==> src/rtl/channel_4_noise_voice_pkg.sv <==
// Shared constants and helpers for the channel-4 noise voice.
package channel_4_pkg;

  localparam int LFSR_W      = 15;
  localparam int ACC_W       = 32;
  localparam int ENV_W       = 9;
  localparam int SAMPLE_W    = 10;
  localparam int LONG_TAP_C  = 1;
  localparam int SHORT_TAP_C = 6;

  localparam logic [LFSR_W-1:0] DEFAULT_SEED = 15'h0001;

  typedef enum logic {
    MODE_LONG  = 1'b0,
    MODE_SHORT = 1'b1
  } lfsr_mode_e;

  // Zero-extend the envelope and optionally negate it (two's complement).
  // An envelope of zero yields zero in both polarities.
  function automatic logic [SAMPLE_W-1:0] signed_env(
    input logic [ENV_W-1:0] env,
    input logic             neg
  );
    logic [SAMPLE_W-1:0] ext;
    ext = {1'b0, env};
    if (neg) begin
      signed_env = 10'd0 - ext;
    end else begin
      signed_env = ext;
    end
  endfunction

endpackage

==> src/rtl/channel_4_noise_voice_if.sv <==
// Sequencer-to-noise-voice link: strobe, phase delta, envelope, mode in;
// sample, sample valid and LFSR state out.
interface channel_4_noise_voice_if;
  import channel_4_pkg::*;

  logic                  i_sample_stb;
  logic [ACC_W-1:0]      i_phase_delta;
  logic [ENV_W-1:0]      i_envelope;
  logic                  i_short_mode;
  logic [SAMPLE_W-1:0]   o_sample;
  logic                  o_sample_valid;
  logic [LFSR_W-1:0]     o_lfsr;

  modport master (
    output i_sample_stb, i_phase_delta, i_envelope, i_short_mode,
    input  o_sample, o_sample_valid, o_lfsr
  );

  modport slave (
    input  i_sample_stb, i_phase_delta, i_envelope, i_short_mode,
    output o_sample, o_sample_valid, o_lfsr
  );

endinterface

==> src/rtl/channel_4_noise_voice_lfsr.sv <==
// 15-bit NES-style noise LFSR: shifts right, feedback = bit0 ^ bit[tap],
// tap selected per step by the long/short mode.
module noise_lfsr
  import channel_4_pkg::*;
#(
  parameter logic [LFSR_W-1:0] SEED      = DEFAULT_SEED,
  parameter int                LONG_TAP  = LONG_TAP_C,
  parameter int                SHORT_TAP = SHORT_TAP_C
) (
  input  logic              i_clk,
  input  logic              i_rst,
  input  logic              i_step,
  input  lfsr_mode_e        i_mode,
  output logic [LFSR_W-1:0] o_state
);

  logic [LFSR_W-1:0] r_state;
  logic              w_fb;
  logic [LFSR_W-1:0] w_next;

  // Feedback bit and next state; holds when no step is requested.
  always_comb begin
    w_fb   = 1'b0;
    w_next = r_state;
    case (i_mode)
      MODE_SHORT: w_fb = r_state[0] ^ r_state[SHORT_TAP];
      MODE_LONG:  w_fb = r_state[0] ^ r_state[LONG_TAP];
      default:    w_fb = r_state[0] ^ r_state[LONG_TAP];
    endcase
    if (i_step) begin
      w_next = {w_fb, r_state[LFSR_W-1:1]};
    end else begin
      w_next = r_state;
    end
  end

  // State register, loaded with the seed on reset.
  always_ff @(posedge i_clk or posedge i_rst) begin
    if (i_rst) begin
      r_state <= SEED;
    end else begin
      r_state <= w_next;
    end
  end

  assign o_state = r_state;

endmodule

==> src/rtl/channel_4_noise_voice.sv <==
// Channel-4 noise voice: phase accumulator carries clock the noise LFSR,
// whose low bit picks +envelope or -envelope for each sample strobe.
// The output register samples the post-step LFSR bit directly (the new
// bit0 is old bit1 when stepping), so the sample lands two cycles after
// the strobe, alongside the updated LFSR state.
module channel_4_noise_voice
  import channel_4_pkg::*;
#(
  parameter logic [LFSR_W-1:0] SEED      = DEFAULT_SEED,
  parameter int                LONG_TAP  = LONG_TAP_C,
  parameter int                SHORT_TAP = SHORT_TAP_C
) (
  input  logic                    i_clk,
  input  logic                    i_rst,
  channel_4_noise_voice_if.slave  io_bus
);

  logic [ACC_W-1:0]    r_acc;
  logic                r_s0_valid;
  logic                r_s0_carry;
  logic [ENV_W-1:0]    r_s0_env;
  lfsr_mode_e          r_s0_mode;
  logic                r_s0_zero;
  logic [SAMPLE_W-1:0] r_sample;
  logic                r_sample_valid;

  logic [ACC_W:0]      w_sum;
  logic                w_step;
  logic                w_new_bit0;
  logic [LFSR_W-1:0]   w_lfsr;
  logic [SAMPLE_W-1:0] w_sample_next;

  assign w_sum  = {1'b0, r_acc} + {1'b0, io_bus.i_phase_delta};
  assign w_step = r_s0_valid & r_s0_carry;

  // Stage 0: advance the accumulator and capture this strobe's inputs.
  always_ff @(posedge i_clk or posedge i_rst) begin
    if (i_rst) begin
      r_acc      <= 32'h0000_0000;
      r_s0_valid <= 1'b0;
      r_s0_carry <= 1'b0;
      r_s0_env   <= 9'd0;
      r_s0_mode  <= MODE_LONG;
      r_s0_zero  <= 1'b0;
    end else begin
      r_s0_valid <= io_bus.i_sample_stb;
      if (io_bus.i_sample_stb) begin
        r_acc      <= w_sum[ACC_W-1:0];
        r_s0_carry <= w_sum[ACC_W];
        r_s0_env   <= io_bus.i_envelope;
        r_s0_mode  <= lfsr_mode_e'(io_bus.i_short_mode);
        r_s0_zero  <= (io_bus.i_phase_delta == 32'h0000_0000);
      end
    end
  end

  noise_lfsr #(
    .SEED      (SEED),
    .LONG_TAP  (LONG_TAP),
    .SHORT_TAP (SHORT_TAP)
  ) u_lfsr (
    .i_clk   (i_clk),
    .i_rst   (i_rst),
    .i_step  (w_step),
    .i_mode  (r_s0_mode),
    .o_state (w_lfsr)
  );

  // Sign/gate: silence on zero delta, else the post-step LFSR bit picks the sign.
  always_comb begin
    w_new_bit0    = w_lfsr[0];
    w_sample_next = 10'd0;
    if (w_step) begin
      w_new_bit0 = w_lfsr[1];
    end else begin
      w_new_bit0 = w_lfsr[0];
    end
    if (r_s0_zero) begin
      w_sample_next = 10'd0;
    end else begin
      w_sample_next = signed_env(r_s0_env, w_new_bit0);
    end
  end

  // Output register: sample updates only on a valid pipeline slot, else holds.
  always_ff @(posedge i_clk or posedge i_rst) begin
    if (i_rst) begin
      r_sample       <= 10'd0;
      r_sample_valid <= 1'b0;
    end else begin
      r_sample_valid <= r_s0_valid;
      if (r_s0_valid) begin
        r_sample <= w_sample_next;
      end
    end
  end

  assign io_bus.o_sample       = r_sample;
  assign io_bus.o_sample_valid = r_sample_valid;
  assign io_bus.o_lfsr         = w_lfsr;

endmodule

==> src/flat_wrapper.sv <==
// flat-port wrapper written by rule: the top's interface ports become plain ports
module channel_4_noise_voice_flat import channel_4_pkg::*;
#(
  parameter logic [LFSR_W-1:0] SEED      = DEFAULT_SEED,
  parameter int                LONG_TAP  = LONG_TAP_C,
  parameter int                SHORT_TAP = SHORT_TAP_C
)
  (i_clk, i_rst, io_bus_i_sample_stb, io_bus_i_phase_delta, io_bus_i_envelope, io_bus_i_short_mode, io_bus_o_sample, io_bus_o_sample_valid, io_bus_o_lfsr);
  channel_4_noise_voice_if io_bus_i ();
  input  logic i_clk;
  input  logic i_rst;
  input wire logic [$bits(io_bus_i.i_sample_stb)-1:0] io_bus_i_sample_stb;
  input wire logic [$bits(io_bus_i.i_phase_delta)-1:0] io_bus_i_phase_delta;
  input wire logic [$bits(io_bus_i.i_envelope)-1:0] io_bus_i_envelope;
  input wire logic [$bits(io_bus_i.i_short_mode)-1:0] io_bus_i_short_mode;
  output wire logic [$bits(io_bus_i.o_sample)-1:0] io_bus_o_sample;
  output wire logic [$bits(io_bus_i.o_sample_valid)-1:0] io_bus_o_sample_valid;
  output wire logic [$bits(io_bus_i.o_lfsr)-1:0] io_bus_o_lfsr;
  assign io_bus_i.i_sample_stb = io_bus_i_sample_stb;
  assign io_bus_i.i_phase_delta = io_bus_i_phase_delta;
  assign io_bus_i.i_envelope = io_bus_i_envelope;
  assign io_bus_i.i_short_mode = io_bus_i_short_mode;
  assign io_bus_o_sample = io_bus_i.o_sample;
  assign io_bus_o_sample_valid = io_bus_i.o_sample_valid;
  assign io_bus_o_lfsr = io_bus_i.o_lfsr;
  channel_4_noise_voice #(.SEED(SEED), .LONG_TAP(LONG_TAP), .SHORT_TAP(SHORT_TAP)) u_core (.i_clk(i_clk), .i_rst(i_rst), .io_bus(io_bus_i));
endmodule
==> config.mk <==
export PLATFORM = ihp-sg13g2
export DESIGN_NAME = channel_4_noise_voice_flat
export DESIGN_NICKNAME = d
export VERILOG_FILES = /design/src/rtl/channel_4_noise_voice_pkg.sv /design/src/rtl/channel_4_noise_voice_if.sv /design/src/rtl/channel_4_noise_voice_lfsr.sv /design/src/rtl/channel_4_noise_voice.sv /design/src/flat_wrapper.sv
export SDC_FILE = /design/constraint.sdc
export NUM_CORES = 1
export LEC_CHECK = 0
export BUFFER_PORTS_ARGS = -buffer_cell sg13g2_buf_4
export CELL_PAD_IN_SITES_DETAIL_PLACEMENT = 1
export CELL_PAD_IN_SITES_GLOBAL_PLACEMENT = 1
export CORE_ASPECT_RATIO = 1.2
export CORE_MARGIN = 20
export CORE_UTILIZATION = 25
export CTS_CLUSTER_DIAMETER = 30
export CTS_CLUSTER_SIZE = 8
export DETAILED_ROUTE_END_ITERATION = 8
export PLACE_DENSITY_LB_ADDON = 0.3
export SETUP_SLACK_MARGIN = 0.3
export SYNTH_ARGS = -nofsm -noshare
export SYNTH_HDL_FRONTEND = slang
export SYNTH_HIERARCHICAL = 1
export SYNTH_SLANG_ARGS = --single-unit
==> constraint.sdc <==
create_clock -name i_clk -period 1.75 [get_ports i_clk]
set_input_delay 0.2625 -clock i_clk [delete_from_list [all_inputs] [get_ports i_clk]]
set_output_delay 0.2625 -clock i_clk [all_outputs]
set_load 0.005 [all_outputs]
### Word-level counts from Yosys, hierarchy flattened

Cells that the tools add are included.

| cells by class | value |
|---|---|
| equal/unequal tests | 0 |
| multiplexer cells | 4 |
| add/subtract/negate cells | 2 |
| reductions and logical operators | 1 |
| shift operators | 0 |
| $lt $le $gt $ge | 0 |
| div/mod/pow operators | 0 |
| bitwise gates (word level) | 4 |
| multiply operators | 0 |

Operator list:

| kind | number |
|---|---|
| $add 32x32->33 | 1 |
| $logic_not 32->1 | 1 |
| $mux 10 | 2 |
| $sub 1x9->10 const A | 1 |
| $pmux 1 s2 | 1 |
| $xor 1x1->1 | 2 |
| $and 1x1->1 | 1 |
| $mux 1 | 1 |
| $not 1->1 | 1 |

| word-level totals | value |
|---|---|
| bits of input ports | 45 |
| flip-flop bits (word level) | 71 |
| memories kept | 0 |
| word-level logic and storage cells | 20 |
| bits in latches | 0 |
| memory bits (read-only) | 0 |
| bits in writable memories | 0 |
| output and inout bits | 26 |

### Depth between registers and ports, before layout

Gate-level depths: netlist of run 1.

| logic depth | value |
|---|---|
| depth in word-level cells | 4 |
| gate-level depth with buffers | 11 |
| gate-level depth less buffers | 10 |

### Hierarchy

The synthesis of run 1 kept the hierarchy.

By module, submodules not included:

| module | times used | seq. area each (µm²) | area an instance (µm²) | cells an instance |
|---|---|---|---|---|
| channel_4_noise_voice | 1 | 2,743.4 | 7,906.8 | 572 |
| noise_lfsr | 1 | 734.8 | 1,121.3 | 39 |

### Least setup slack after synthesis of run 1

Ideal clock, no wire load.

| timing | value |
|---|---|
| path type | in2reg |
| from | input io_bus_i_phase_delta[5] |
| to | register u_core.r_acc[27] |
| path slack | 6 ps |
| cell stages on the path | 11 |
| data required time | 1,627 ps |
| arrival | 1,622 ps |
| path buffers | 1 |
| cells stage by stage | buf_4 > xnor2_1 > nor2_1 > a221oi_1 > o21ai_1 > or3_1 > a22oi_1 > nand3_1 > o21ai_1 > mux2_2 > xnor2_1 |

| between the ends | value |
|---|---|
| cells in the longest elaborated chain, start to end | 1 |

RTL lines:

| element | RTL line | text |
|---|---|---|
| from (decl) | flat_wrapper.sv:13 | `input wire logic [$bits(io_bus_i.i_phase_delta)-1:0] io_bus_i_phase_delta;` |
| $add 32x32->33 | channel_4_noise_voice.sv:33 | `assign w_sum = {1'b0, r_acc} + {1'b0, io_bus.i_phase_delta};` |
| to (signal assigned) | channel_4_noise_voice.sv:48 | `r_acc <= w_sum[ACC_W-1:0];` |
| to (decl) | channel_4_noise_voice.sv:18 | `logic [ACC_W-1:0] r_acc;` |

Every way passes these cells.
A chain may end at the register's enable or synchronous reset.

### Worst setup path after layout of run 1

| timing | value |
|---|---|
| from | register u_core.r_acc[1] |
| to | register u_core.r_acc[24] |

| between the ends | value |
|---|---|
| cells in the longest elaborated chain, start to end | 1 |

RTL lines:

| element | RTL line |
|---|---|
| $add 32x32->33 | channel_4_noise_voice.sv:33 |

Every way passes these cells.

==> impl_summary.log, run 1 <==
INFO  metric run_status = finished, violations left
INFO  metric failed_checks = fanout limit, setup timing
INFO  metric antenna_cells_inserted = 0
INFO  metric syn-cell-area = around 9000 um2
INFO  metric cp.required = roughly 1.9 ns
INFO  metric synthesis.instances = ~610
INFO  metric num_tap_cells = 0
INFO  metric fin_cells = ~800
INFO  metric timing_hold_violations_final = 0
INFO  metric gp_congestion = 0.486
INFO  metric numClockSinks = 71
INFO  metric number_of_design_rule_violations_left_by_the_first_detailed_router_iteration = roughly 170
INFO  metric finalCritPeriodShare = 110%
INFO  metric ys_warn_count = 5
INFO  metric num_vias = 4697
INFO  metric drive_above_1_share = between 10% and 20%
INFO  metric rsz0062_at_grt = yes
INFO  metric cpMostUsedCell = sg13g2_o21ai_1
INFO  metric timing.hold.ws = between 0.15 and 0.2 ns
INFO  metric ctsRootBufferMaster = sg13g2_buf_8
INFO  metric design.final.nets = approximately 840
INFO  metric post-synth-top-area-cell = sg13g2_dfrbpq_1
INFO  metric cp_slowest_cell = sg13g2_dfrbpq_2
INFO  metric antenna_violating_nets_post_route = 0
INFO  metric top_post_synthesis_cells_by_count = sg13g2_dfrbpq_1, sg13g2_nand2_1, sg13g2_xnor2_1
INFO  metric grt_antenna_before_repair = 0
INFO  metric synthMuxAreaShare = ~5.6%
INFO  metric crit_path_end_kind = flop
INFO  metric wl = about 22000 um
INFO  metric cp.arrival = roughly 2.1 ns
INFO  metric worst_path_largest_cell_delay = roughly 0.18 ns
INFO  metric worstSkewPairLatency = around 0.3 ns
INFO  metric routedLengthmetal2 = approximately 12000 um
INFO  metric post_dp_cell_area = 10400 um2
INFO  metric post-route-drc-count = 0
INFO  metric design.die.area = 53000 um2
INFO  metric worst_hold_path_type = input pin to flop
INFO  metric postSynth.topFlopCell = sg13g2_dfrbpq_1
INFO  metric synth-xor-area-share = 11.9%
INFO  metric powerDensity = approximately 750 nW/um2
INFO  metric syn-num-nets = approximately 660
INFO  metric post_synth_and_or_nand_nor_area_fraction = between 20% and 30%
INFO  metric number_of_max_fanout_violations_in_the_final_report = 1
INFO  metric timing.final.max_slew_violations = 0
INFO  metric pin_count_of_the_biggest_net_entering_global_routing = 17
INFO  metric routed_via_density = between 5 and 6
INFO  metric synth_comb_area_leader = simple AND/OR/NAND/NOR gates
INFO  metric rows = 54
INFO  metric io_buffer_count = 70
INFO  metric tightestPinTransition = slightly below 0.3 ns
INFO  metric synthDistinctLibCells = 34
INFO  metric power_leakage = roughly 1.5 uW
INFO  metric cp_cell_sequence = a22oi_1 -> o21ai_1 -> buf_1 -> a221oi_1 -> o21ai_1 -> buf_1 -> buf_2 -> nor3_2 -> o21ai_1 -> o21ai_1 -> and2_1 -> mux2_1 -> xnor2_1
INFO  metric setup_viol = 12
INFO  metric total_of_fill_cells_in_the_finished_design = between 2000 and 3000
INFO  metric relSlewSlack = between 80% and 90%
INFO  metric wire_length_of_the_first_global_routing_pass = around 34000 um
INFO  metric cts_tree = built
INFO  metric fin_skew = 0.00635 ns
INFO  metric syn-mean-instance-area = between 10 and 15 um2
INFO  metric drv.max_cap_violation_count = 0
INFO  metric top_level_ports = 71
INFO  metric first_global_vias = 5092
INFO  metric finish.instance_area = 11600 um2
INFO  metric setup_ws = -0.169 ns
INFO  metric detailedPlacementHpwl = about 17000 um
INFO  metric wl_metal3 = between 9000 and 10000 um
INFO  metric tritoncts.num_buffers = 17
INFO  metric fmax = 521 MHz
INFO  metric syn_to_final_growth = 28.3%
INFO  metric netlist.area_leader.share = between 30% and 40%
INFO  metric drt_first_pass_iters = 4
INFO  metric start_util = between 20 and 30%
INFO  metric die_h = 248 um
INFO  metric wl_metal4 = ~180 um
INFO  metric grt_ovf = 0
INFO  metric vdd.ir_drop.worst = between 15000 and 20000 uV
INFO  metric worst_setup_hold_path_clk_slew = around 0.030 ns
INFO  metric cts_max_path_buffers = 2
INFO  metric grtUsageTotal = under 10%
INFO  metric placed_cells = between 700 and 800
INFO  metric setup_tns = -0.995 ns
INFO  metric critical_path.startpoint_type = flop
INFO  metric synth-compound-area-share = approximately 12%
INFO  metric most_frequently_used_cell_type_in_the_post_synthesis_netlist = sg13g2_dfrbpq_1
INFO  metric synth.yosys.seq_area_share = 38.5%
INFO  metric crit_fanout = 3
INFO  metric wl_per_cell = about 27 um
INFO  metric synth.ff_latch_count = between 70 and 80
INFO  metric die_x = approximately 210 um
INFO  metric core = approximately 35000 um2
INFO  metric cts-htree-levels = 4
INFO  metric criticalPathCategory = flop to flop
INFO  metric synth.area.top_cells = sg13g2_dfrbpq_1, sg13g2_xnor2_1, sg13g2_mux2_1
INFO  metric min_period = 1.92 ns
==> stage by stage <==
stage | total power [uW] | utilization [%] | setup slack, ns
after detailed placement | 6460 | 29.5 | -0.205
after global placement | 6350 | 29.5 | -0.150
after floorplan | 5480 | - | 0.0609
final | 8650 | 32.7 | -0.169
after CTS | 8610 | 32.3 | -0.0520
after global routing | 9200 | 32.7 | -0.273
==> metal layers <==
| metal | GRT usage, % | part of all wire [%] | vias to the layer above |
|---|---|---|---|
| Metal3 | 8.57 | 43 | 29 |
| Metal1 | - | - | 2493 |
| Metal2 | 14.5 | 56 | 2175 |
| Metal4 | 0 | 0.82 | 0 |
| Metal5 | 0 | 0 | - |
==> layout make-up <==
class	instances	area (um2)	share of cell area, %
clock buffers	17	749	6.47
clock inverters	9	49.0	0.423
inverters	26	143	1.24
multi-input cells	471	5130	44.3
flip-flops and latches	71	3490	30.1
repair buffers	204	2020	17.4
==> kinds of logic after synthesis <==
| kind of cell | Yosys count |
|---|---|
| xor gates and xnor gates | 74 |
| muxes | 28 |
| DFF | 71 |
| AOI/OAI and AO/OA | 107 |
| buffers and inverters | 69 |
| and+or+nand+nor | 262 |
==> cell usage in the layout, fill, tap and decap left out, types with 3 or more instances in the layout <==
master / synthesis / final
sg13g2_and2_1: 19 / 19
sg13g2_buf_1: 26 / 117
sg13g2_nor2_2: 0 / 6
sg13g2_nor3_2: 1 / 7
sg13g2_nor2_1: 58 / 52
sg13g2_inv_1: 26 / 34
sg13g2_nand2b_1: 25 / 25
sg13g2_buf_16: 1 / 16
sg13g2_mux2_1: 27 / 27
sg13g2_nor3_1: 22 / 16
sg13g2_and3_1: 7 / 7
sg13g2_a22oi_1: 9 / 9
sg13g2_buf_4: 9 / 70
sg13g2_or3_1: 3 / 3
sg13g2_xor2_1: 14 / 14
sg13g2_a21o_1: 13 / 12
sg13g2_dfrbpq_1: 71 / 66
sg13g2_buf_2: 5 / 17
sg13g2_nand3_1: 17 / 17
sg13g2_o21ai_1: 49 / 49
sg13g2_dfrbpq_2: 0 / 5
sg13g2_nand4_1: 7 / 7
sg13g2_nand3b_1: 5 / 5
sg13g2_a221oi_1: 12 / 12
sg13g2_nor2b_2: 0 / 5
sg13g2_a21oi_1: 24 / 16
sg13g2_nor4_1: 12 / 8
sg13g2_or2_1: 9 / 9
sg13g2_a21oi_2: 0 / 8
sg13g2_nand2_1: 66 / 64
sg13g2_xnor2_1: 60 / 60
sg13g2_nor4_2: 0 / 4
==> path summary, 6_finish.rpt <==
kind	slack [ns]	cells after the start	start	to
min reg2reg	0.29	2	u_core/io_bus.o_sample[3]	u_core/io_bus.o_sample[3]
max	-0.17	13	u_core/r_acc[1]	u_core/r_acc[24]
min in group asynchronous	0.21	2	i_rst	u_core/r_s0_mode
max in group asynchronous	1.01	4	i_rst	u_core/r_acc[7]
min	0.16	2	io_bus_i_envelope[4]	u_core/r_s0_env[4]
max reg2reg	-0.17	13	u_core/r_acc[1]	u_core/r_acc[24]
==> flip-flops by register name (all words and copies together) (netlist names) <==
register and cells:
u_core/r_s0_env 9, u_core/io_bus.o_sample 10, u_core/r_acc 32, u_core/r_s0_valid 1, u_core/r_s0_mode 1, u_core/io_bus.o_sample_valid 1
u_core/r_s0_carry 1, u_core/u_lfsr/o_state 15, u_core/r_s0_zero 1
==> repair_timing <==
action                     in CTS  in global routing
setup buffers                  17                 12
setup endpoints to repair      24                 27
gates resized for setup        16                 20
pin swaps                      17                 22
hold buffers                    0                  0
==> critical path, delay by kind of cell, from the launching register on <==
kind,cells,cell delay [ns]
AO/OA/AOI/OAI,6,0.83
XOR/XNOR,1,0.10
buffers and inverters,3,0.28
flip-flops,1,0.18
multiplexers,1,0.17
AND/OR/NAND/NOR,2,0.24
==> where the power goes <==
part	switching, uW	total (uW)	internal, uW
clock	601	1980	1380
combinational	1520	3160	1640
sequential	443	3510	3060
(Power assumes the default switching activity.)
==> inputs of run 2 (changes only) <==
==> constraint.sdc (replaced) <==
create_clock -name i_clk -period 1.75 [get_ports i_clk]
set_input_delay 0.0875 -clock i_clk [delete_from_list [all_inputs] [get_ports i_clk]]
set_output_delay 0.0875 -clock i_clk [all_outputs]
set_load 0.005 [all_outputs]
==> impl_summary.log, run 2 (synthesis results as in run 1) <==
INFO  metric cp_slowest_cell = sg13g2_a221oi_1 (was sg13g2_dfrbpq_2)
INFO  metric crit_fanout = 4 (was 3)
INFO  metric numClockSinks = 71 (unchanged)
INFO  metric cts_tree = built (unchanged)
INFO  metric number_of_flip_flops_under_the_largest_register_name = 32 (unchanged)
INFO  metric timing_hold_violations_final = 0 (unchanged)
INFO  metric io_buffer_count = 70 (unchanged)
INFO  metric antenna_violating_nets_post_route = 0 (unchanged)
INFO  metric top_level_ports = 71 (unchanged)
INFO  metric design.final.nets = 820 (was 836)
INFO  metric path_buf_inv = 1 (was 3)
INFO  metric start_util = 25.5% (unchanged)
INFO  metric gp_congestion = 0.483 (was 0.486)
INFO  metric tritoncts.num_buffers = 17 (unchanged)
INFO  metric run_status = finished, violations left (unchanged)
INFO  metric registers.top_by_ff_count = u_core/r_acc (unchanged)
INFO  metric fmax = 542 MHz (was 521 MHz)
INFO  metric power_leakage = 1.49 uW (was 1.48 uW)
INFO  metric timing.final.max_slew_violations = 0 (unchanged)
INFO  metric cp_cell_sequence = a22oi_1 -> o21ai_1 -> a221oi_1 -> or4_2 -> a21o_1 -> nand3_1 -> buf_1 -> o21ai_1 -> xnor2_1 -> nand2_1 -> xnor2_1 (was a22oi_1 -> o21ai_1 -> buf_1 -> a221oi_1 -> o21ai_1 -> buf_1 -> buf_2 -> nor3_2 -> o21ai_1 -> o21ai_1 -> and2_1 -> mux2_1 -> xnor2_1)
INFO  metric min_period = 1.85 ns (was 1.92 ns)
INFO  metric criticalPathCategory = flop to flop (unchanged)
INFO  metric routed_via_density = 6.00 (was 5.89)
INFO  metric number_of_max_fanout_violations_in_the_final_report = 1 (unchanged)
INFO  metric grt_antenna_before_repair = 0 (unchanged)
INFO  metric die_h = 248 um (unchanged)
INFO  metric core = 35400 um2 (unchanged)
INFO  metric wire_length_of_the_first_global_routing_pass = 33500 um (was 34100 um)
INFO  metric num_vias = 4726 (was 4697)
INFO  metric crit_family = compound AO/OA/AOI/OAI gates (unchanged)
INFO  metric drv.max_cap_violation_count = 0 (unchanged)
INFO  metric rows = 54 (unchanged)
INFO  metric grtUsageTotal = 5.50% (was 5.60%)
INFO  metric number_of_design_rule_violations_left_by_the_first_detailed_router_iteration = 213 (was 173)
INFO  metric detailedPlacementHpwl = 16300 um (was 17000 um)
INFO  metric relSlewSlack = 87.9% (was 88.3%)
INFO  metric fin_total_pwr = 8720 uW (was 8650 uW)
INFO  metric die_x = 213 um (unchanged)
INFO  metric design.die.area = 53000 um2 (unchanged)
INFO  metric setup_ws = -0.0965 ns (was -0.169 ns)
INFO  metric critical_path.startpoint_type = flop (unchanged)
INFO  metric vdd.ir_drop.worst = 6460 uV (was 17500 uV)
INFO  metric cp.arrival = 2.02 ns (was 2.09 ns)
INFO  metric cts-htree-levels = 4 (unchanged)
INFO  metric drive_above_1_share = 18.8% (was 18.4%)
INFO  metric ctsRootBufferMaster = sg13g2_buf_8 (unchanged)
INFO  metric tightestPinTransition = 0.303 ns (was 0.293 ns)
INFO  metric drt_first_pass_iters = 4 (unchanged)
INFO  metric first_global_vias = 5035 (was 5092)
INFO  metric antenna_cells_inserted = 0 (unchanged)
INFO  metric timing.hold.ws = 0.0658 ns (was 0.162 ns)
INFO  metric powerDensity = 751 nW/um2 (was 747 nW/um2)
INFO  metric worstSkewPairLatency = 0.30 ns (about the same)
INFO  metric leading_cell_types_in_the_layout_fill_and_taps_excluded = sg13g2_buf_1, sg13g2_buf_4, sg13g2_nand2_1, sg13g2_dfrbpq_1, sg13g2_xnor2_1 (was sg13g2_buf_1, sg13g2_buf_4, sg13g2_dfrbpq_1)
INFO  metric fin_skew = 0.0111 ns (was 0.00635 ns)
INFO  metric mostFrequentLayoutCell = sg13g2_buf_1 (unchanged)
INFO  metric setup_viol = 10 (was 12)
INFO  metric rsz0062_at_grt = yes (unchanged)
INFO  metric wl_per_cell = 27.2 um (about the same)
INFO  metric post_dp_cell_area = 10000 um2 (was 10400 um2)
INFO  metric post-route-drc-count = 0 (unchanged)
INFO  metric worst_hold_path_type = input pin to flop (unchanged)
INFO  metric finish.instance_area = 11600 um2 (about the same)
INFO  metric cts_max_path_buffers = 2 (unchanged)
INFO  metric finalCritPeriodShare = 106% (was 110%)
INFO  metric setup_tns = -0.522 ns (was -0.995 ns)
INFO  metric num_tap_cells = 0 (unchanged)
INFO  metric wl = 21400 um (was 21700 um)
INFO  metric pin_count_of_the_biggest_net_entering_global_routing = 17 (unchanged)
INFO  metric worst_path_largest_cell_delay = 0.25 ns (was 0.18 ns)
INFO  metric syn_to_final_growth = 28.5% (was 28.3%)
INFO  metric grt_ovf = 0 (unchanged)
INFO  metric worst_setup_hold_path_clk_slew = 0.03 ns (about the same)
INFO  metric cp.required = 1.93 ns (was 1.92 ns)
INFO  metric crit_path_end_kind = flop (unchanged)
INFO  metric failed_checks = fanout limit, setup timing (unchanged)
[run 2: cell types whose count changed in the layout (fill, tap and decap cells not counted), moves of 2 or more]
cell and change:
sg13g2_buf_1 -22, sg13g2_dfrbpq_1 -2, sg13g2_dfrbpq_2 +2, sg13g2_dlygate4sd3_1 +11
[run 2: final timing paths]
path | startpoint | endpoint | slack, ns | cells past startpoint
min in group asynchronous | i_rst | u_core/u_lfsr/o_state[3] | 0.08 | 2
min reg2reg | u_core/r_acc[27] | u_core/r_acc[27] | 0.29 | 1
min | io_bus_i_phase_delta[10] | u_core/r_acc[10] | 0.07 | 4
max in group asynchronous | i_rst | u_core/r_acc[7] | 1.11 | 4
max | u_core/r_acc[0] | u_core/r_acc[29] | -0.1 | 11
max reg2reg | u_core/r_acc[0] | u_core/r_acc[29] | -0.1 | 11
[run 2: worst register-to-register path, stage delays in order (launching register included)]
cell	delay [ns]
sg13g2_dfrbpq_2	0.18
sg13g2_a22oi_1	0.10
sg13g2_o21ai_1	0.11
sg13g2_a221oi_1	0.25
sg13g2_or4_2	0.21
sg13g2_a21o_1	0.11
sg13g2_nand3_1	0.15
sg13g2_buf_1	0.11
sg13g2_o21ai_1	0.15
sg13g2_xnor2_1	0.13
sg13g2_nand2_1	0.10
sg13g2_xnor2_1	0.10
[run 2: per-layer routing]
metal / wire length [um] / global-route usage (%) / up-vias
Metal5: 0 / 0 / -
Metal2: 12000 / 14.3 / 2202
Metal4: 371 / 0.175 / 0
Metal1: - / - / 2456
Metal3: 9030 / 8.21 / 68
[run 2: cell type report]
| cell class | count | area [um2] |
|---|---|---|
| clock inverter | 9 | 49.0 |
| inverter | 26 | 142 |
| multi-input combinational | 471 | 5120 |
| clock buffer | 23 | 793 |
| timing repair buffer | 188 | 2010 |
| sequential | 71 | 3490 |
| fill | 2570 | 23800 |
[run 2: repair_timing]
item                                    in CTS  in global routing
endpoints found under the setup margin      22                 27
endpoints found under the hold margin       11                  0
resized for setup                           25                 20
hold buffers                                11                  0
setup buffers                               37                 12
pin swaps                                   37                 27
[run 2: per-stage QoR]
stage,util [%],instances,setup WS [ns]
2_1_floorplan,-,611,0.134
5_1_grt,32.8,788,-0.235
3_3_place_gp,28.4,696,0.0233
6_report,32.8,788,-0.0965
3_5_place_dp,28.4,696,-0.0851
4_1_cts,32.4,776,-0.0300
[run 2: where the power goes]
group / internal (uW) / switching, uW / total [uW]
Combinational: 1650 / 1560 / 3210
Clock: 1420 / 613 / 2040
Sequential: 3070 / 408 / 3480
Total: 6140 / 2580 / 8720
